File: src/rtl/opposite_serial.sv
// Digit-serial two's-complement pass/negate/abs unit: DIGIT bits per cycle, LSB first,
// with a start/ready handshake, a one-cycle done pulse and most-negative overflow flagging.
module opposite_serial #(
  parameter int WORDSIZE = 64,
  parameter int DIGIT    = 8
) (
  input  logic                clk,
  input  logic                reset,
  input  logic                start,
  input  logic [1:0]          mode,
  input  logic [WORDSIZE-1:0] num_input,
  output logic                ready,
  output logic                busy,
  output logic                done,
  output logic [WORDSIZE-1:0] num_output,
  output logic                overflow
);

  localparam int N     = WORDSIZE / DIGIT;
  localparam int CNT_W = (N > 1) ? $clog2(N) : 1;
  localparam logic [WORDSIZE-1:0] MOST_NEG = {1'b1, {(WORDSIZE-1){1'b0}}};

  typedef enum logic [1:0] {S_IDLE, S_RUN, S_DONE} state_t;

  state_t              state_q, state_d;
  logic [CNT_W-1:0]    cnt_q, cnt_d;
  logic                carry_q, carry_d;
  logic                neg_q, neg_d;
  logic [WORDSIZE-1:0] operand_q, operand_d;
  logic [WORDSIZE-1:0] result_q, result_d;
  logic [WORDSIZE-1:0] num_output_q, num_output_d;
  logic                overflow_q, overflow_d;

  logic [DIGIT-1:0]    digit;
  logic [DIGIT:0]      step;

  // One digit of the negation ripple: {carry_out, result_digit}; pass-through keeps the carry.
  function automatic logic [DIGIT:0] digit_step(input logic [DIGIT-1:0] d,
                                                 input logic neg, input logic cin);
    if (neg) return {1'b0, ~d} + {{DIGIT{1'b0}}, cin};
    else     return {cin, d};
  endfunction

  assign digit = operand_q[int'(cnt_q)*DIGIT +: DIGIT];
  assign step  = digit_step(digit, neg_q, carry_q);

  always_comb begin
    state_d      = state_q;
    cnt_d        = cnt_q;
    carry_d      = carry_q;
    neg_d        = neg_q;
    operand_d    = operand_q;
    result_d     = result_q;
    num_output_d = num_output_q;
    overflow_d   = overflow_q;
    unique case (state_q)
      S_IDLE: begin
        if (start) begin
          operand_d = num_input;
          neg_d     = (mode == 2'b01) || ((mode == 2'b10) && num_input[WORDSIZE-1]);
          carry_d   = neg_d;
          cnt_d     = '0;
          state_d   = S_RUN;
        end
      end
      S_RUN: begin
        result_d[int'(cnt_q)*DIGIT +: DIGIT] = step[DIGIT-1:0];
        carry_d = step[DIGIT];
        if (cnt_q == CNT_W'(N-1)) begin
          // Publish only the finished word; the final carry-out is dropped.
          num_output_d = result_d;
          overflow_d   = neg_q && (operand_q == MOST_NEG);
          cnt_d        = '0;
          state_d      = S_DONE;
        end else begin
          cnt_d = cnt_q + CNT_W'(1);
        end
      end
      S_DONE:  state_d = S_IDLE;
      default: state_d = S_IDLE;
    endcase
  end

  always_ff @(posedge clk) begin
    if (reset) begin
      state_q      <= S_IDLE;
      cnt_q        <= '0;
      num_output_q <= '0;
      overflow_q   <= 1'b0;
    end else begin
      state_q      <= state_d;
      cnt_q        <= cnt_d;
      num_output_q <= num_output_d;
      overflow_q   <= overflow_d;
    end
  end

  // Working operand/result/carry are only meaningful after an accepted start.
  always_ff @(posedge clk) begin
    carry_q   <= carry_d;
    neg_q     <= neg_d;
    operand_q <= operand_d;
    result_q  <= result_d;
  end

  assign ready      = (state_q == S_IDLE);
  assign busy       = (state_q == S_RUN);
  assign done       = (state_q == S_DONE);
  assign num_output = num_output_q;
  assign overflow   = overflow_q;

endmodule
File: config.mk
export PLATFORM = asap7
export DESIGN_NAME = opposite_serial
export DESIGN_NICKNAME = d
export VERILOG_FILES = /design/src/rtl/opposite_serial.sv
export SDC_FILE = /design/constraint.sdc
export NUM_CORES = 1
export LEC_CHECK = 0
export ABC_AREA = 0
export ABC_CLOCK_PERIOD_IN_PS = 440
export BUFFER_PORTS_ARGS = -buffer_cell BUFx3_ASAP7_75t_R
export CAP_MARGIN = 10
export CELL_PAD_IN_SITES_DETAIL_PLACEMENT = 0
export CELL_PAD_IN_SITES_GLOBAL_PLACEMENT = 1
export CORE_MARGIN = 1.5
export CORE_UTILIZATION = 49
export CORNER = BC
export CTS_CLUSTER_DIAMETER = 8
export DETAILED_ROUTE_END_ITERATION = 10
export PLACE_DENSITY_LB_ADDON = 0.1
export REMOVE_ABC_BUFFERS = 1
export SYNTH_ARGS = -nofsm -noshare
export SYNTH_HDL_FRONTEND = slang
export SYNTH_SLANG_ARGS = --single-unit
File: constraint.sdc
# times in ps, capacitances in fF
create_clock -name clk -period 440 [get_ports clk]
set_input_delay 110 -clock clk [delete_from_list [all_inputs] [get_ports clk]]
set_output_delay 110 -clock clk [all_outputs]
set_load 2 [all_outputs]
File: asap7_excerpts/config.mk
# From asap7/config.mk (excerpt)
# A value set with ?= is a default, which the design's own settings replace.
export DONT_USE_CELLS          = *x1p*_ASAP7* *xp*_ASAP7*
export DONT_USE_CELLS          += SDF* ICG*
export IO_PLACER_H             ?= M4
export IO_PLACER_V             ?= M5
export MIN_ROUTING_LAYER       ?= M2
export MIN_CLK_ROUTING_LAYER   ?= M4
export MAX_ROUTING_LAYER       ?= M7
File: asap7_excerpts/tech.lef
# From asap7/lef/asap7_tech_1x_201209.lef (excerpt)
LAYER M2
  TYPE ROUTING ;
  DIRECTION HORIZONTAL ;
  WIDTH 0.018 ;
  PITCH 0.045 0.036 ;
END M2
LAYER M3
  TYPE ROUTING ;
  DIRECTION VERTICAL ;
  PITCH 0.036 ;
  WIDTH 0.018 ;
END M3
LAYER M4
  TYPE ROUTING ;
  DIRECTION HORIZONTAL ;
  PITCH 0.048 ;
  WIDTH 0.024 ;
END M4
LAYER M5
  TYPE ROUTING ;
  DIRECTION VERTICAL ;
  PITCH 0.048 ;
  WIDTH 0.024 ;
END M5
LAYER M6
  TYPE ROUTING ;
  DIRECTION HORIZONTAL ;
  PITCH 0.064 ;
  WIDTH 0.032 ;
END M6
LAYER M7
  TYPE ROUTING ;
  DIRECTION VERTICAL ;
  PITCH 0.064 ;
  WIDTH 0.032 ;
  TYPE ROUTING ;
  DIRECTION VERTICAL ;
END M7
# From asap7/lef/asap7sc7p5t_28_R_1x_220121a.lef (excerpt)
SITE asap7sc7p5t
  CLASS CORE ;
  SIZE 0.054 BY 0.270 ;
END asap7sc7p5t
File: asap7_excerpts/setRC.tcl
# From asap7/setRC.tcl (excerpt)
# Resistance in kohm and capacitance in fF, per um of wire. Final timing uses extracted values instead.
set_layer_rc -layer M2 -resistance 4.62311E-02 -capacitance 1.84542E-01
set_layer_rc -layer M3 -resistance 3.63251E-02 -capacitance 1.53955E-01
set_layer_rc -layer M4 -resistance 2.03083E-02 -capacitance 1.89434E-01
set_layer_rc -layer M5 -resistance 1.93005E-02 -capacitance 1.71593E-01
set_layer_rc -layer M6 -resistance 1.18619E-02 -capacitance 1.76146E-01
set_layer_rc -layer M7 -resistance 1.25311E-02 -capacitance 1.47030E-01
set_wire_rc -signal -resistance 3.23151E-02 -capacitance 1.73323E-01
set_wire_rc -clock -resistance 5.13971E-02 -capacitance 1.44549E-01
File: asap7_excerpts/cells.lib
/* Excerpt of the cell library that the flow read, with its values unchanged. It holds, for a
   selection of cell families, the type with the most total area after synthesis of run 1. Some
   cells of the worst setup path after synthesis of run 1 are included. Some of that path's arcs
   have their delay table, with only the index points near the path's slews and loads. Of an arc's
   conditions, only those that set its delay on the path are kept. Further tables are examples, with
   their first few index points only. All files have the units and conditions of the first. Other
   cells, attributes and tables are omitted. */
/* asap7/lib/NLDM/asap7sc7p5t_AO_RVT_FF_nldm_211120.lib.gz */
library (asap7sc7p5t_AO_RVT_FF_nldm_211120) {
  delay_model : table_lookup;
  capacitive_load_unit (1,ff);
  leakage_power_unit : "1pW";
  time_unit : "1ps";
  voltage_unit : "1V";
  nom_temperature : 0;
  nom_voltage : 0.77;
  operating_conditions (PVT_0P77V_0C) {
    process : 1;
    temperature : 0;
    voltage : 0.77;
  }
  lu_table_template (delay_template_7x7_x1) {
    variable_1 : input_net_transition;
    variable_2 : total_output_net_capacitance;
  }
  power_lut_template (power_template_7x7_x1) {
    variable_1 : input_transition_time;
    variable_2 : total_output_net_capacitance;
  }
  cell (AO21x1_ASAP7_75t_R) {
    area : 0.08748;
    leakage_power () {
      value : 82.0151;
    }
    pin (Y) {
      direction : output;
      function : "(A1 * A2) + (B)";
      internal_power () {
        related_pin : "B";
        when : "(!A1 * !A2)";
        rise_power (power_template_7x7_x1) {
          index_1 ("5, 10, 20");
          index_2 ("0.72, 1.44");
          values ( \
            "0.124563, 0.130423", \
            "0.118582, 0.123404", \
            "0.11508, 0.119451" \
          );
        }
      }
    }
    pin (A1) {
      direction : input;
      capacitance : 0.620008;
      rise_capacitance : 0.620008;
      fall_capacitance : 0.611597;
    }
    pin (A2) {
      direction : input;
      capacitance : 0.634173;
      rise_capacitance : 0.634173;
      fall_capacitance : 0.634001;
    }
    pin (B) {
      direction : input;
      capacitance : 0.634463;
      rise_capacitance : 0.626818;
      fall_capacitance : 0.634463;
    }
  }
  cell (AO22x2_ASAP7_75t_R) {
    area : 0.1458;
    pin (Y) {
      direction : output;
      function : "(A1 * A2) + (B1 * B2)";
      timing () {
        related_pin : "B1";
        timing_sense : positive_unate;
        timing_type : combinational;
        when : "(!A1 * A2 * B2)";
        cell_fall (delay_template_7x7_x1) {
          index_1 ("20, 40");
          index_2 ("1.44, 2.88");
          values ( \
            "23.4499, 25.9572", \
            "28.9483, 31.5174" \
          );
        }
      }
    }
    pin (A1) {
      direction : input;
      capacitance : 0.572704;
      rise_capacitance : 0.572704;
      fall_capacitance : 0.572347;
    }
    pin (A2) {
      direction : input;
      capacitance : 0.622443;
      rise_capacitance : 0.615006;
      fall_capacitance : 0.622443;
    }
    pin (B1) {
      direction : input;
      capacitance : 0.609381;
      rise_capacitance : 0.609381;
      fall_capacitance : 0.601837;
    }
    pin (B2) {
      direction : input;
      capacitance : 0.648766;
      rise_capacitance : 0.648766;
      fall_capacitance : 0.64873;
    }
  }
}
/* asap7/lib/NLDM/asap7sc7p5t_INVBUF_RVT_FF_nldm_220122.lib.gz */
library (asap7sc7p5t_INVBUF_RVT_FF_nldm_211120) {
  lu_table_template (delay_template_7x7_x1) {
    variable_1 : input_net_transition;
    variable_2 : total_output_net_capacitance;
  }
  cell (BUFx6f_ASAP7_75t_R) {
    area : 0.1458;
    pin (Y) {
      direction : output;
      function : "A";
      timing () {
        related_pin : "A";
        timing_sense : positive_unate;
        timing_type : combinational;
        cell_rise (delay_template_7x7_x1) {
          index_1 ("20, 40");
          index_2 ("5.76, 11.52");
          values ( \
            "17.0001, 19.9247", \
            "20.5212, 23.5191" \
          );
        }
      }
    }
    pin (A) {
      direction : input;
      capacitance : 1.33316;
      rise_capacitance : 1.33316;
      fall_capacitance : 1.32962;
    }
  }
}
/* asap7/lib/NLDM/asap7sc7p5t_OA_RVT_FF_nldm_211120.lib.gz */
library (asap7sc7p5t_OA_RVT_FF_nldm_211120) {
  lu_table_template (delay_template_7x7_x1) {
    variable_1 : input_net_transition;
    variable_2 : total_output_net_capacitance;
  }
  cell (OA21x2_ASAP7_75t_R) {
    area : 0.10206;
    leakage_power () {
      value : 118.393;
    }
    pin (Y) {
      direction : output;
      function : "(A1 * B) + (A2 * B)";
    }
    pin (A1) {
      direction : input;
      capacitance : 0.618357;
      rise_capacitance : 0.61012;
      fall_capacitance : 0.618357;
    }
    pin (A2) {
      direction : input;
      capacitance : 0.64849;
      rise_capacitance : 0.64849;
      fall_capacitance : 0.648421;
    }
    pin (B) {
      direction : input;
      capacitance : 0.636321;
      rise_capacitance : 0.636321;
      fall_capacitance : 0.629252;
    }
  }
  cell (OA31x2_ASAP7_75t_R) {
    area : 0.2187;
    pin (Y) {
      direction : output;
      function : "(A1 * B1) + (A2 * B1) + (A3 * B1)";
      timing () {
        related_pin : "A1";
        timing_sense : positive_unate;
        timing_type : combinational;
        cell_rise (delay_template_7x7_x1) {
          index_1 ("20, 40, 80");
          index_2 ("1.44, 2.88");
          values ( \
            "25.3348, 28.122", \
            "30.8592, 33.5804", \
            "38.2093, 41.0814" \
          );
        }
      }
    }
    pin (A1) {
      direction : input;
      capacitance : 0.976859;
      rise_capacitance : 0.958731;
      fall_capacitance : 0.976859;
    }
    pin (A2) {
      direction : input;
      capacitance : 0.981166;
      rise_capacitance : 0.965254;
      fall_capacitance : 0.981166;
    }
    pin (A3) {
      direction : input;
      capacitance : 1.15869;
      rise_capacitance : 1.15869;
      fall_capacitance : 1.1571;
    }
    pin (B1) {
      direction : input;
      capacitance : 0.556164;
      rise_capacitance : 0.556164;
      fall_capacitance : 0.54864;
    }
  }
}
/* asap7/lib/NLDM/asap7sc7p5t_SIMPLE_RVT_FF_nldm_211120.lib.gz */
library (asap7sc7p5t_SIMPLE_RVT_FF_nldm_250407) {
  lu_table_template (delay_template_7x7) {
    variable_1 : input_net_transition;
    variable_2 : total_output_net_capacitance;
  }
  cell (AND3x4_ASAP7_75t_R) {
    area : 0.20412;
    pin (Y) {
      direction : output;
      function : "(A * B * C)";
      timing () {
        related_pin : "C";
        timing_sense : positive_unate;
        timing_type : combinational;
        cell_rise (delay_template_7x7) {
          index_1 ("5, 10");
          index_2 ("2.88, 5.76, 11.52");
          values ( \
            "20.7938, 23.747, 28.6448", \
            "21.6579, 24.6117, 29.5085" \
          );
        }
      }
    }
    pin (A) {
      direction : input;
      capacitance : 1.08526;
      rise_capacitance : 1.08323;
      fall_capacitance : 1.08526;
    }
    pin (B) {
      direction : input;
      capacitance : 1.04071;
      rise_capacitance : 1.04071;
      fall_capacitance : 1.00843;
    }
    pin (C) {
      direction : input;
      capacitance : 1.07619;
      rise_capacitance : 1.07619;
      fall_capacitance : 1.0428;
    }
  }
  cell (NAND2x1_ASAP7_75t_R) {
    area : 0.08748;
    cell_leakage_power : 73.0228;
    leakage_power () {
      value : 73.0228;
    }
    pin (Y) {
      direction : output;
      function : "(!A) + (!B)";
    }
    pin (A) {
      direction : input;
      capacitance : 1.07898;
      rise_capacitance : 1.07898;
      fall_capacitance : 1.04531;
    }
    pin (B) {
      direction : input;
      capacitance : 1.08055;
      rise_capacitance : 1.07894;
      fall_capacitance : 1.08055;
    }
  }
  cell (NOR2x1_ASAP7_75t_R) {
    area : 0.08748;
    cell_leakage_power : 45.8729;
    leakage_power () {
      value : 45.8729;
    }
    pin (Y) {
      direction : output;
      function : "(!A * !B)";
    }
    pin (A) {
      direction : input;
      capacitance : 1.08944;
      rise_capacitance : 1.05275;
      fall_capacitance : 1.08944;
    }
    pin (B) {
      direction : input;
      capacitance : 1.10419;
      rise_capacitance : 1.10419;
      fall_capacitance : 1.10223;
    }
  }
  cell (OR5x1_ASAP7_75t_R) {
    area : 0.11664;
    pin (Y) {
      direction : output;
      function : "(A) + (B) + (C) + (D) + (E)";
      timing () {
        related_pin : "E";
        timing_sense : positive_unate;
        timing_type : combinational;
        cell_fall (delay_template_7x7) {
          index_1 ("5, 10");
          index_2 ("1.44, 2.88");
          values ( \
            "34.6834, 39.835", \
            "35.5111, 40.6736" \
          );
        }
      }
    }
    pin (A) {
      direction : input;
      capacitance : 0.56734;
      rise_capacitance : 0.56734;
      fall_capacitance : 0.565436;
    }
    pin (B) {
      direction : input;
      capacitance : 0.522478;
      rise_capacitance : 0.511084;
      fall_capacitance : 0.522478;
    }
    pin (C) {
      direction : input;
      capacitance : 0.520474;
      rise_capacitance : 0.508527;
      fall_capacitance : 0.520474;
    }
    pin (D) {
      direction : input;
      capacitance : 0.52088;
      rise_capacitance : 0.508005;
      fall_capacitance : 0.52088;
    }
    pin (E) {
      direction : input;
      capacitance : 0.561649;
      rise_capacitance : 0.547954;
      fall_capacitance : 0.561649;
    }
  }
}
/* asap7/lib/NLDM/asap7sc7p5t_SEQ_RVT_FF_nldm_220123.lib */
library (asap7sc7p5t_SEQ_RVT_FF_nldm_220123) {
  lu_table_template (delay_template_7x7) {
    variable_1 : input_net_transition;
    variable_2 : total_output_net_capacitance;
  }
  power_lut_template (passive_power_template_7x1) {
    variable_1 : input_transition_time;
  }
  cell (DFFHQNx1_ASAP7_75t_R) {
    area : 0.2916;
    leakage_power () {
      value : 150.698;
    }
    pin (QN) {
      direction : output;
      function : "IQN";
      timing () {
        related_pin : "CLK";
        timing_sense : non_unate;
        timing_type : rising_edge;
        cell_rise (delay_template_7x7) {
          index_1 ("5, 10");
          index_2 ("1.44, 2.88, 5.76");
          values ( \
            "37.0862, 42.5329, 51.6495", \
            "38.6193, 44.0722, 53.2093" \
          );
        }
      }
    }
    pin (CLK) {
      direction : input;
      capacitance : 0.52201;
      rise_capacitance : 0.517449;
      fall_capacitance : 0.52201;
      internal_power () {
        when : "(!D * !QN)";
        fall_power (passive_power_template_7x1) {
          index_1 ("5, 10, 20");
          values ( \
            "0.729938, 0.724046, 0.718802" \
          );
        }
      }
    }
    pin (D) {
      direction : input;
      capacitance : 0.62135;
      rise_capacitance : 0.62135;
      fall_capacitance : 0.619256;
    }
    ff (IQN,IQNN) {
      clocked_on : "CLK";
      next_state : "!D";
    }
  }
}
### After elaboration in Yosys (flattened, before gate mapping)

Cells that the tools add are included.

| cells by class | value |
|---|---|
| $add $sub $neg | 3 |
| muxes and demuxes | 10 |
| eq/ne operators | 9 |
| shifts and indexed selects | 3 |
| reduce and logical (&&, ||, !) cells | 10 |
| bitwise gates (word level) | 1 |

Operators with widths:

| operator | count |
|---|---|
| bitwise mux 64 bit | 1 |
| == test 64 bit, second input constant | 1 |
| variable shift 8 x 33 -> 64 bit, first input constant | 1 |
| variable part select 64 x 7 -> 8 bit | 1 |
| variable part select 8 x 33 -> 64 bit | 1 |
| negation 6 -> 33 bit | 1 |
| adder 8 x 1 -> 9 bit | 1 |
| 2-to-1 mux 9 bit | 1 |
| NOT 8 bit | 1 |
| AND reduction 2 bit | 4 |
| 2-to-1 mux 3 bit | 2 |
| case mux 3 bit (2 select lines) | 1 |
| == test 2 x 1 -> 1 bit, second input constant | 2 |
| == test 2 bit, second input constant | 2 |
| 2-to-1 mux 2 bit | 2 |
| != test 2 x 1 -> 1 bit, second input constant | 2 |
| case mux 2 bit (2 select lines) | 1 |
| adder 3 x 1 -> 3 bit, second input constant | 1 |
| == test 3 bit, second input constant | 1 |
| AND reduction 3 bit | 1 |
| logical AND 1 bit | 2 |
| zero test 2 bit | 1 |
| != test 2 bit, second input constant | 1 |
| case mux 1 bit (2 select lines) | 1 |
| other kinds (3) | 3 |

| storage, ports and cells | value |
|---|---|
| word-level logic and storage cells | 44 |
| register bits | 200 |
| output and inout bits | 68 |
| input port bits | 69 |

### Longest topological paths before layout

Gate-level depths: netlist of run 1.

| logic depth | value |
|---|---|
| depth in word-level cells | 6 |
| gate-level depth with buffers | 10 |
| mapped depth without buffers | 7 |

### Worst setup path before layout of run 1

Ideal clock, no wire load.

| timing path | value |
|---|---|
| path type | reg-to-reg |
| start point | register cnt_q[1] |
| end point | register result_q[15] |
| setup time | 15.2 ps |
| period minus slack after synthesis | 254.9 ps |
| cell stages (with the launch flop) | 9 |
| buffers on the path | 2 |
| required time | 424.8 ps |
| data arrival time | 239.6 ps |
| slack | 185.1 ps |
| path through | DFFHQNx1 BUFx6f BUFx12f AND3x4 AOI221x1 AO22x2 OR5x1 AOI21x1 OA31x2 |

| between the ends | value |
|---|---|
| longest elaborated chain between the ends | 6 |
| elaborated cells on any way between the ends | 8 |
| those cells by class | add/sub: 2; shift: 3; mux: 2; bitwise: 1 |

Ends and longest elaborated chain:

| what | RTL line | source |
|---|---|---|
| start, declared | 26 | `logic [CNT_W-1:0] cnt_q, cnt_d;` |
| start signal, assigned | 92 | `cnt_q <= cnt_d;` |
| variable part select 64 x 7 -> 8 bit | 44 | `assign digit = operand_q[int'(cnt_q)*DIGIT +: DIGIT];` |
| NOT 8 bit | 40 | `if (neg) return {1'b0, ~d} + {{DIGIT{1'b0}}, cin};` |
| adder 8 x 1 -> 9 bit | 40 |  |
| 2-to-1 mux 9 bit | 40 |  |
| variable part select 8 x 33 -> 64 bit | 67 | `result_d[int'(cnt_q)*DIGIT +: DIGIT] = step[DIGIT-1:0];` |
| bitwise mux 64 bit (*) | 67 |  |
| end signal, assigned | 103 | `result_q <= result_d;` |
| end, declared | 30 | `logic [WORDSIZE-1:0] result_q, result_d;` |

Every way passes the cells marked *; elsewhere a longest branch is shown, timed or not. The select of a mux whose other input is x is not followed.
A chain may end at the register's enable or synchronous reset.

### Final worst setup path of run 1

| timing path | value |
|---|---|
| start point | register state_q[0] |
| end point | output busy |

| between the ends | value |
|---|---|
| longest elaborated chain between the ends | 1 |

Ends and longest elaborated chain:

| what | RTL line | source |
|---|---|---|
| start, declared | 25 | `state_t state_q, state_d;` |
| start signal, assigned | 91 | `state_q <= state_d;` |
| == test 2 x 1 -> 1 bit | 107 | `assign busy = (state_q == S_RUN);` |
| end, declared | 13 | `output logic busy,` |

No other way between the ends.

### The excerpt's cells in the synthesized netlist of run 1

Cells by type:

| cell type | count | area of all instances (um^2) |
|---|---|---|
| DFFHQNx1 | 192 | 55.987 |
| AO21x1 | 121 | 10.585 |
| OA21x2 | 68 | 6.940 |
| NOR2x1 | 75 | 6.561 |
| NAND2x1 | 68 | 5.949 |
| OA31x2 | 18 | 3.937 |
| BUFx6f | 5 | 0.729 |
| OR5x1 | 2 | 0.233 |
| AND3x4 | 1 | 0.204 |
| AO22x2 | 1 | 0.146 |
| types not in the excerpt (28) | 364 | 31.522 |
| all cells | 915 | 122.793 |

### Slew, load and delay along the worst setup path after synthesis of run 1

Ideal clock, no wire load.

| launch | value |
|---|---|
| path type | reg-to-reg |
| clock arrival at the launching flip-flop | 0.0 ps |

Arc by arc:

| cell type | timing arc | edges | input slew (ps) | load (fF) | arc delay (ps) |
|---|---|---|---|---|---|
| DFFHQNx1 | CLK->QN | rise->rise | 0.0 | 2.65 | 40.1 |
| BUFx6f | A->Y | rise->rise | 24.6 | 9.04 | 19.5 |
| BUFx12f | A->Y | rise->rise | 12.8 | 6.59 | 14.3 |
| AND3x4 | C->Y | rise->rise | 7.6 | 3.84 | 22.2 |
| AOI221x1 | A2->Y | rise->fall | 12.0 | 2.20 | 19.9 |
| AO22x2 | B1->Y | fall->fall | 33.4 | 1.72 | 27.6 |
| OR5x1 | E->Y | fall->fall | 9.6 | 1.72 | 36.5 |
| AOI21x1 | A2->Y | fall->rise | 17.1 | 7.68 | 28.3 |
| OA31x2 | A1->Y | rise->rise | 50.7 | 0.62 | 31.2 |

| end of the path | value |
|---|---|
| data arrival time | 239.6 ps |
| required time | 424.8 ps |
| slack | 185.1 ps |

==> results summary, run 1 <==
The flow ran to the end, and the final reports show no timing, DRC or antenna violations. The number of core rows came out at between 50 and 60. The number of pins with negative max-slew slack in the final report was 0. The routed via count came out at 8,040.

Setup repair after global routing left no endpoint under its margin. The global router's overall resource usage came out at between 8 and 9%. The cell type with the highest occurrence count on the critical path is INVx1_ASAP7_75t_R. The global-route wire length before repair is between 3 and 4 mm. The last weighted congestion value of the routability-driven placer is 0.555.

The sum of net half-perimeters after detailed placement is 1.79 mm. After detailed routing, the average wire length per cell comes to approximately 2.2 um. The library cell used as clock root buffer is BUFx4_ASAP7_75t_R. The count of synthesis-stage warnings from yosys is 1. The worst register-to-register path begins at state_q[0]. In this run, synthesis produced a sequential element count of approximately 190. The detailed-route wire length is approximately 2.5 mm. The static leakage came out at 0.0906 uW.

The remaining routing DRC violations is 0. Of the cells placed in the final design, the portion with a size suffix greater than 1 is 34.9%. For hold timing, the worst endpoint is num_output[28].

At the worst endpoint, the required time is around 330 ps. The detail route stage leaves a number of antenna-violating nets equal to 0. The async set or reset register ratio after synthesis is 0%.

The number of distinct library cells after synthesis came out at 38. The count of nets after finishing is between 1,000 and 1,500. The largest stage delay on the critical path came out at about 52 ps. The global-route congestion overflow total came out at 0. The setup path with the least slack is of type reg -> out. The cell with the most instances after synthesis is DFFHQNx1_ASAP7_75t_R.

The repair_antennas step left the layout with diodes totalling 0. The largest fanout on the critical path came out at 20. Walking the worst path, the cells encountered are INVx1, NAND2x1, INVx1, BUFx3. By area the synthesized netlist is led by DFFHQNx1_ASAP7_75t_R 46%, AO21x1_ASAP7_75t_R 8.6%, OA21x2_ASAP7_75t_R 5.7%.

The clock-pin slew on the worst setup and hold paths came out at approximately 14 ps. The core region is around 250 sq um. Counting tap cells, the placed design contains a total of approximately 1,100 instances. The depth of the worst register-to-register path is 6. The area fraction of the dominant cell type after synthesis is between 40 and 50%. In this run the power density over the cells is roughly 12,000 nW/um^2.

The first detailed-routing pass took 3 iterations. In this run, the number of DRC markers left after iteration 0 of detailed routing was between 200 and 250. Summed over all instances, the cell type with the most area after synthesis is DFFHQNx1_ASAP7_75t_R. The worst slew slack as a fraction of its limit came out at 46.3%.

The setup slack after placement came out at between 100 and 150 ps. The die outline area came out at around 350 sq um. Across the run, the number of max-cap violations was 0. The CTS H-tree depth came out at 4. The gate count of the mapped netlist came out at just over 900. The number of buffers created by CTS is 17. The detailed-route vias per instance is just over 7.

The number of I/O port buffers is between 100 and 150. Static timing analysis puts the maximum clock frequency at between 2000 and 3000 MHz. The final worst-path cycle share is between 80 and 90%. The worst path meets setup with ~73 ps of slack. In this run the worst hold path is classified as reg -> reg.

The share of the Yosys chip area taken by registers is a little under half. In this run the critical register-to-register path is captured at num_output[62]. The arrival time at the worst endpoint is roughly 260 ps. The total count of hold-check failures in the final report came out at 0. Entering global routing, the biggest net connects 67 pins.

The initial standard-cell utilization of the core came out at approximately 50%. In the synthesized netlist the dominant register cell turns out to be DFFHQNx1_ASAP7_75t_R. After filler insertion, the fill cell instance count of the layout stands at 1,330. Sorting the synthesized cells by how often they occur yields 192 x DFFHQNx1_ASAP7_75t_R, 121 x AO21x1_ASAP7_75t_R, 107 x INVx1_ASAP7_75t_R. From left edge to right edge, the die measures 18.8 um. The via count of the first global-routing pass is about 7,400. The number of gates resized after cts came out at 0. Relative to the synthesized area, the layout overhead comes to 14.4%. The slack of the worst reg-to-reg path came out at 134 ps. The height of the chip is about 19 um.

A synthesized cell averages 0.134 sq um. The clock latency at the later pin of the worst-skew pair came out at 66 ps. Summing every instance area after synthesis gives 123 sq um. Among all stages on the critical path, the largest delay is contributed by DFFHQNx1_ASAP7_75t_R. The worst setup path is launched from a flip-flop. Across the VDD grid, the largest voltage drop is 0.00445 V. The minimum clock period after layout came out at between 300 and 400 ps.

The count of pins on the block boundary is between 100 and 150. The startpoint of the lowest-slack hold path is num_output[28]. The number of cells on the worst hold path came out at 1. The clock sink count came out at approximately 190. The TritonCTS clock tree is done.

The final setup skew came out at slightly below 7 ps. The number of buffers inserted to repair setup after CTS came out at 0. Total power for the finished layout comes to 1730 uW. The final non-filler cell total came out at ~1,100. The final standard cell utilization of the core came out at 56.9%. At the pin with the least slew margin, the transition time is ~170 ps. The setup-violating endpoint count in the final report came out at 0. The worst setup path is captured at an output port. The number of hold buffers added after CTS is 0. Counting along the longest clock path gives a buffer depth of 2.
## per-layer routing
| layer | up-vias | track usage (%) | wire length, um |
|---|---|---|---|
| M1 | 3273 | - | - |
| M2 | 4334 | 19.4 | 1080 |
| M3 | 351 | 16.1 | 1160 |
| M4 | 82 | 3.00 | 175 |
| M5 | 0 | 2.30 | 77 |
| M6 | 0 | 0 | 0 |
| M7 | - | 0 | 0 |
## worst max-delay path: cells and delay by family (launching register included)
| kind | cells | cell delay, ps |
|---|---|---|
| buffers and inverters | 3 | 84 |
| DFF | 1 | 52 |
| and+or+nand+nor | 1 | 51 |
## kinds of logic after synthesis
family	count (synthesis)	share of synthesized area, %
AO/OA/AOI/OAI	291	26.5
AND/OR/NAND/NOR	249	18.6
flip-flops	192	45.6
buffers and inverters	177	8.44
XOR/XNOR	6	0.784
## per-stage QoR
step           cell area, sq um  setup TNS, ps  hold WS (ps)
2_1_floorplan               117          -3828          35.1
3_3_place_gp                134              0          36.0
3_5_place_dp                134              0          36.4
4_1_cts                     141              0          36.7
5_1_grt                     141              0          37.4
6_report                    141              0          36.2
## report_power, final
| group | total (uW) | switching (uW) | internal (uW) |
|---|---|---|---|
| clock network | 623 | 268 | 354 |
| logic | 290 | 137 | 153 |
| registers | 819 | 58.2 | 761 |
## worst max-delay path by stage
| stage | startpoint | end | slack, ps | cells past startpoint |
|---|---|---|---|---|
| after floorplan | start | neg_q | -72 | 4 |
| after global placement | state_q[0] | num_output[63] | 142 | 6 |
| after detailed placement | cnt_q[0] | result_q[39] | 143 | 7 |
| after CTS | state_q[0] | busy | 74 | 4 |
| after global routing | state_q[0] | busy | 60 | 4 |
| final | state_q[0] | busy | 73 | 4 |
## flip-flops by register name, summed over array words and instances, names as in the netlist
| register | cells |
|---|---|
| num_output | 64 |
| operand_q | 64 |
| result_q | 56 |
| cnt_q | 3 |
| state_q | 2 |
| carry_q | 1 |
| neg_q | 1 |
| overflow | 1 |
## area by class of cell
class / count / area (sq um) / area share [%]
Clock buffer: 23 / 5.22 / 3.71
Clock inverter: 9 / 1.55 / 1.10
Inverter: 109 / 4.80 / 3.41
Multi-Input combinational cell: 546 / 56.6 / 40.3
Sequential cell: 192 / 56.0 / 39.8
Tap cell: 116 / 3.38 / 2.41
Timing Repair Buffer: 147 / 13.0 / 9.23
## cells in the final DEF, fill, tap and decap left out, drive strengths merged, types with 2 or more instances in the layout
| cell | netlist | layout |
|---|---|---|
| DFFHQN | 192 | 192 |
| BUF | 68 | 170 |
| AO21 | 121 | 121 |
| INV | 109 | 115 |
| NOR2 | 76 | 76 |
| NAND2 | 68 | 68 |
| OA21 | 68 | 68 |
| OA211 | 34 | 34 |
| AND2 | 31 | 31 |
| AND4 | 19 | 19 |
| OA31 | 18 | 18 |
| AOI21 | 16 | 16 |
| AND3 | 14 | 14 |
| AOI211 | 13 | 13 |
| AND5 | 10 | 10 |
| OR4 | 10 | 10 |
| OR3 | 10 | 10 |
| OR2 | 8 | 8 |
| XNOR2 | 6 | 6 |
| OAI21 | 6 | 6 |
| AOI22 | 5 | 5 |
| OA222 | 3 | 3 |
| CKINVDC | 0 | 3 |
| OR5 | 2 | 2 |
| OA22 | 2 | 2 |
| AO22 | 2 | 2 |
(Power assumes the default switching activity.)
==> run 2, diff against run 1 <==
--- a/config.mk
+++ b/config.mk
@@ -5,14 +5,14 @@
 export SDC_FILE = /design/constraint.sdc
 export NUM_CORES = 1
 export LEC_CHECK = 0
-export ABC_AREA = 0
-export ABC_CLOCK_PERIOD_IN_PS = 440
+export ABC_AREA = 1
+export ABC_CLOCK_PERIOD_IN_PS = 302
 export BUFFER_PORTS_ARGS = -buffer_cell BUFx3_ASAP7_75t_R
 export CAP_MARGIN = 10
 export CELL_PAD_IN_SITES_DETAIL_PLACEMENT = 0
 export CELL_PAD_IN_SITES_GLOBAL_PLACEMENT = 1
 export CORE_MARGIN = 1.5
-export CORE_UTILIZATION = 49
+export CORE_UTILIZATION = 42
 export CORNER = BC
 export CTS_CLUSTER_DIAMETER = 8
 export DETAILED_ROUTE_END_ITERATION = 10
==> constraint.sdc (replaced) <==
# times in ps, capacitances in fF
create_clock -name clk -period 302 [get_ports clk]
set_input_delay 75.5 -clock clk [delete_from_list [all_inputs] [get_ports clk]]
set_output_delay 75.5 -clock clk [all_outputs]
set_load 2 [all_outputs]
==> run 2 against run 1 <==
  * Die area up 24%
  * Critical endpoint is now num_output[7]
  * Critical path depth up 6
  * First-iteration DRC count fell by 13%
  * Register-to-register slack got worse by 120 ps
  * Clock power is 56% higher
  * Global-route usage fell by 0.39 points
  * Largest cell class unchanged
  * Largest power group unchanged
  * Clock skew decreased by 1.8 ps
  * Worst hold slack got worse by 15 ps
==> results summary, run 2 <==
The run finished with clean final reports. The global-route wire length before repair came out at around 4.4 mm. The die is between 20 and 25 um tall. The number of inserted filler cells in the final layout is 1,729. The number of distinct library cells after synthesis came out at 33. The slew of the pin with the lowest slew margin came out at approximately 140 ps.

The via count of the first global-routing pass is approximately 8,500. Of the cells placed in the final design, the portion with a size suffix greater than 1 is about a quarter. Across the whole layout, storage elements account for ~56 sq um.

Compared with the post-synthesis result, the final layout area differs by 14.5%. For the worst setup path, the data arrival time is ~330 ps. After detailed routing, the number of vias per cell comes to around 6.6. The async set or reset register ratio after synthesis came out at 0%. In the final design database the tool counted ~1,200 nets. The total count of hold-check failures in the final report came to 0. The initial standard-cell utilization of the core is 43.1%. By area the synthesized netlist is led by DFFHQNx1_ASAP7_75t_R 41%, AOI21x1_ASAP7_75t_R 14%, NOR2x1_ASAP7_75t_R 12%. In the layout the commonest cells are 192 x DFFHQNx1_ASAP7_75t_R, 186 x NOR2x1_ASAP7_75t_R, 163 x AOI21x1_ASAP7_75t_R, 152 x BUFx3_ASAP7_75t_R, 141 x AO21x1_ASAP7_75t_R. The class of the tightest hold or removal check is in -> reg.

The clock-pin slew on the worst setup and hold paths came out at about 17 ps. The setup path with the least slack is of type reg -> reg. The switching share of total power came out at between 30% and 40%.

Entering global routing, the biggest net connects a little over 60 pins. The largest fanout on the critical path came out at 39. The setup-violating endpoint count in the final report is 0.

The finished layout holds approximately 1,300 standard cells, fillers aside. The number of pins with negative max-slew slack in the final report was 0. The final route contains ~8,600 vias. The synthesized area is about 140 sq um. The worst supply voltage drop on vdd came out at 0.00644 V.

The kind of end point of the critical path is a flip-flop. The worst setup path is launched from a flip-flop. The number of DRC markers after the initial detailed-route iteration came out at between 150 and 200.

After synthesis, the most frequently instantiated cells are 192 x DFFHQNx1_ASAP7_75t_R, 187 x NOR2x1_ASAP7_75t_R, 163 x AOI21x1_ASAP7_75t_R. The floorplan has 65 rows. The area of the core is between 300 and 400 sq um. The cell area reported after detailed placement is ~150 sq um.

The static leakage is 0.0968 uW. Dividing the detail-routed wire length by the instance count gives approximately 2.1 um. The final setup skew came out at around 5.1 ps.

The sequential fraction of design power came out at about 43%. The most instantiated flip-flop cell in the synthesis netlist is DFFHQNx1_ASAP7_75t_R. In this run the post-CTS setup repair buffer count came out at 0. The average cell area after synthesis is ~0.13 sq um. The maximum buffer depth of the clock tree is 2. The sum of buffers and inverters on the critical path is 1. The clock sink count came out at 192.

The remaining routing DRC violations came out at 0. In this design, the largest share of critical-path delay is due to compound AO/OA/AOI/OAI gates. Dividing the final minimum period by the clock period gives 94.3%. The first TritonRoute pass finished after 4 iterations. In this run the horizontal extent of the chip is roughly 21 um.

The sequential area share after synthesis came out at between 40% and 50%. The total of max-cap violations is 0. The multi-input combinational cells in the finished layout cover a total of about 68 sq um. The biggest area consumer among synthesized cells is DFFHQNx1_ASAP7_75t_R. The clock latency at the later pin of the worst-skew pair is 66 ps. The achievable frequency came out at 3510 MHz. The number of buffers created by CTS came out at 17. The CTS H-tree depth is 4. The floorplan step defined a die boundary enclosing 438 sq um. The last weighted congestion value of the routability-driven placer is about 0.55. Combinational logic is responsible for 23.5% of the overall power.

The detailed-route wire length is about 2.8 mm. The count of nets left with antenna violations once routing finished came out at 0. The critical path goes through BUFx6f, OR2x2, AOI21x1, OAI21x1, NAND3x2, OAI21x1, NAND2x1, XOR2x2, AOI21x1, AOI21x1. Setup repair after global routing left no endpoint under its margin. The top cell type by area accounts for between 40% and 50% of the synthesized area. The TritonCTS clock tree is done. The gate count of the mapped netlist is around 1,100.

The count of pins on the block boundary came out at 137. The count of synthesis-stage warnings from yosys is 1. The total placed cells including tap cells came out at approximately 1,300.

The sum of net half-perimeters after detailed placement is approximately 2.0 mm. The cell sitting at the root of the clock tree is a BUFx4_ASAP7_75t_R. The number of I/O port buffers is around 140. For this run, the total global-route usage over all layers was measured as under 10%.

The net switching component of the power is about 900 uW. The total chip power is around 2900 uW. The areal power density over the cells came out at around 19,000 nW/um^2. The cell with the most instances after synthesis is DFFHQNx1_ASAP7_75t_R. The clock share of power is about 34%. The number of hold buffers added after CTS is 0. The antenna diode instance count came out at 0. The slowest library cell on the worst path is DFFHQNx1_ASAP7_75t_R. The data required time at the worst endpoint is around 350 ps. Gates resized during post-CTS repair numbered 0. After layout, the minimum clock period comes to 285 ps. The largest stage delay on the critical path is approximately 48 ps. Summing all non-filler instances in the final layout gives an area of ~150 sq um. The internal power component came out at about 2000 uW. The cell type with the highest occurrence count on the critical path is AOI21x1_ASAP7_75t_R.

The commonest non-fill, non-tap cell in the layout is DFFHQNx1_ASAP7_75t_R. The flop and latch count out of synthesis came out at ~190. The global-route congestion overflow total is 0.

The worst slew slack as a fraction of its limit came out at 54.9%.
[run 2: cell types whose count changed after synthesis, sizes merged, moves of 9 or more]
cell	change
AOI21	+147
NOR2	+116
OA21	-47
NAND2	-46
OA211	-33
AND2	+26
OAI21	+24
AO21	+20
OA31	-18
OR3	-10
AOI211	-9
OR4	-9
[run 2: kinds of logic after synthesis]
logic type,share of synthesized area (%)
AOI/OAI and AO/OA,28.6
and+or+nand+nor,20.9
DFF,41.4
buffers and inverters,8.47
xor gates and xnor gates,0.593
[run 2: final cells by class]
cell class / instances / area share (%)
multi-input combinational: 681 / 43.9
sequential: 192 / 36.2
timing repair buffer: 159 / 9.25
clock buffer: 23 / 3.61
inverter: 113 / 3.29
tap: 130 / 2.45
clock inverter: 9 / 1.37
[run 2: power groups by stage]
stage / Sequential (uW) / Clock [uW] / Combinational [uW]
6_report: 1250 / 974 / 685
5_1_grt: 1260 / 1010 / 724
4_1_cts: 1250 / 988 / 692
3_5_place_dp: 1290 / 0 / 691
3_3_place_gp: 1290 / 0 / 686
2_1_floorplan: 1280 / 0 / 607
[run 2: worst paths after layout]
kind / start / endpoint / slack, ps / cells after the start
setup / recovery: cnt_q[0] / num_output[7] / 17 / 10
hold / removal: num_input[45] / operand_q[45] / 21 / 2
setup reg to reg: cnt_q[0] / num_output[7] / 17 / 10
hold reg to reg: result_q[25] / result_q[25] / 39 / 1
[run 2: through the flow]
step | TNS, ps | utilization, % | hold slack [ps] | setup slack, ps
finish | 0 | 49.3 | 20.7 | 17.2
global route | 0 | 49.3 | 15.8 | 6.35
CTS | 0 | 49.3 | 15.5 | 21.9
detailed placement | 0 | 46.9 | 38.3 | 25.4
global placement | 0 | 46.9 | 38.4 | 29.3
floorplan | -57241 | - | 37.2 | -543
[run 2: layer usage]
layer	global-route usage (%)	wire length [um]	vias up	share of wire (%)
M4	2.59	154	72	5.5
M7	0	0	-	0
M6	0	0	0	0
M3	15.9	1350	268	48
M5	1.94	75	0	2.7
M2	18.3	1230	4592	44
M1	-	-	3650	-
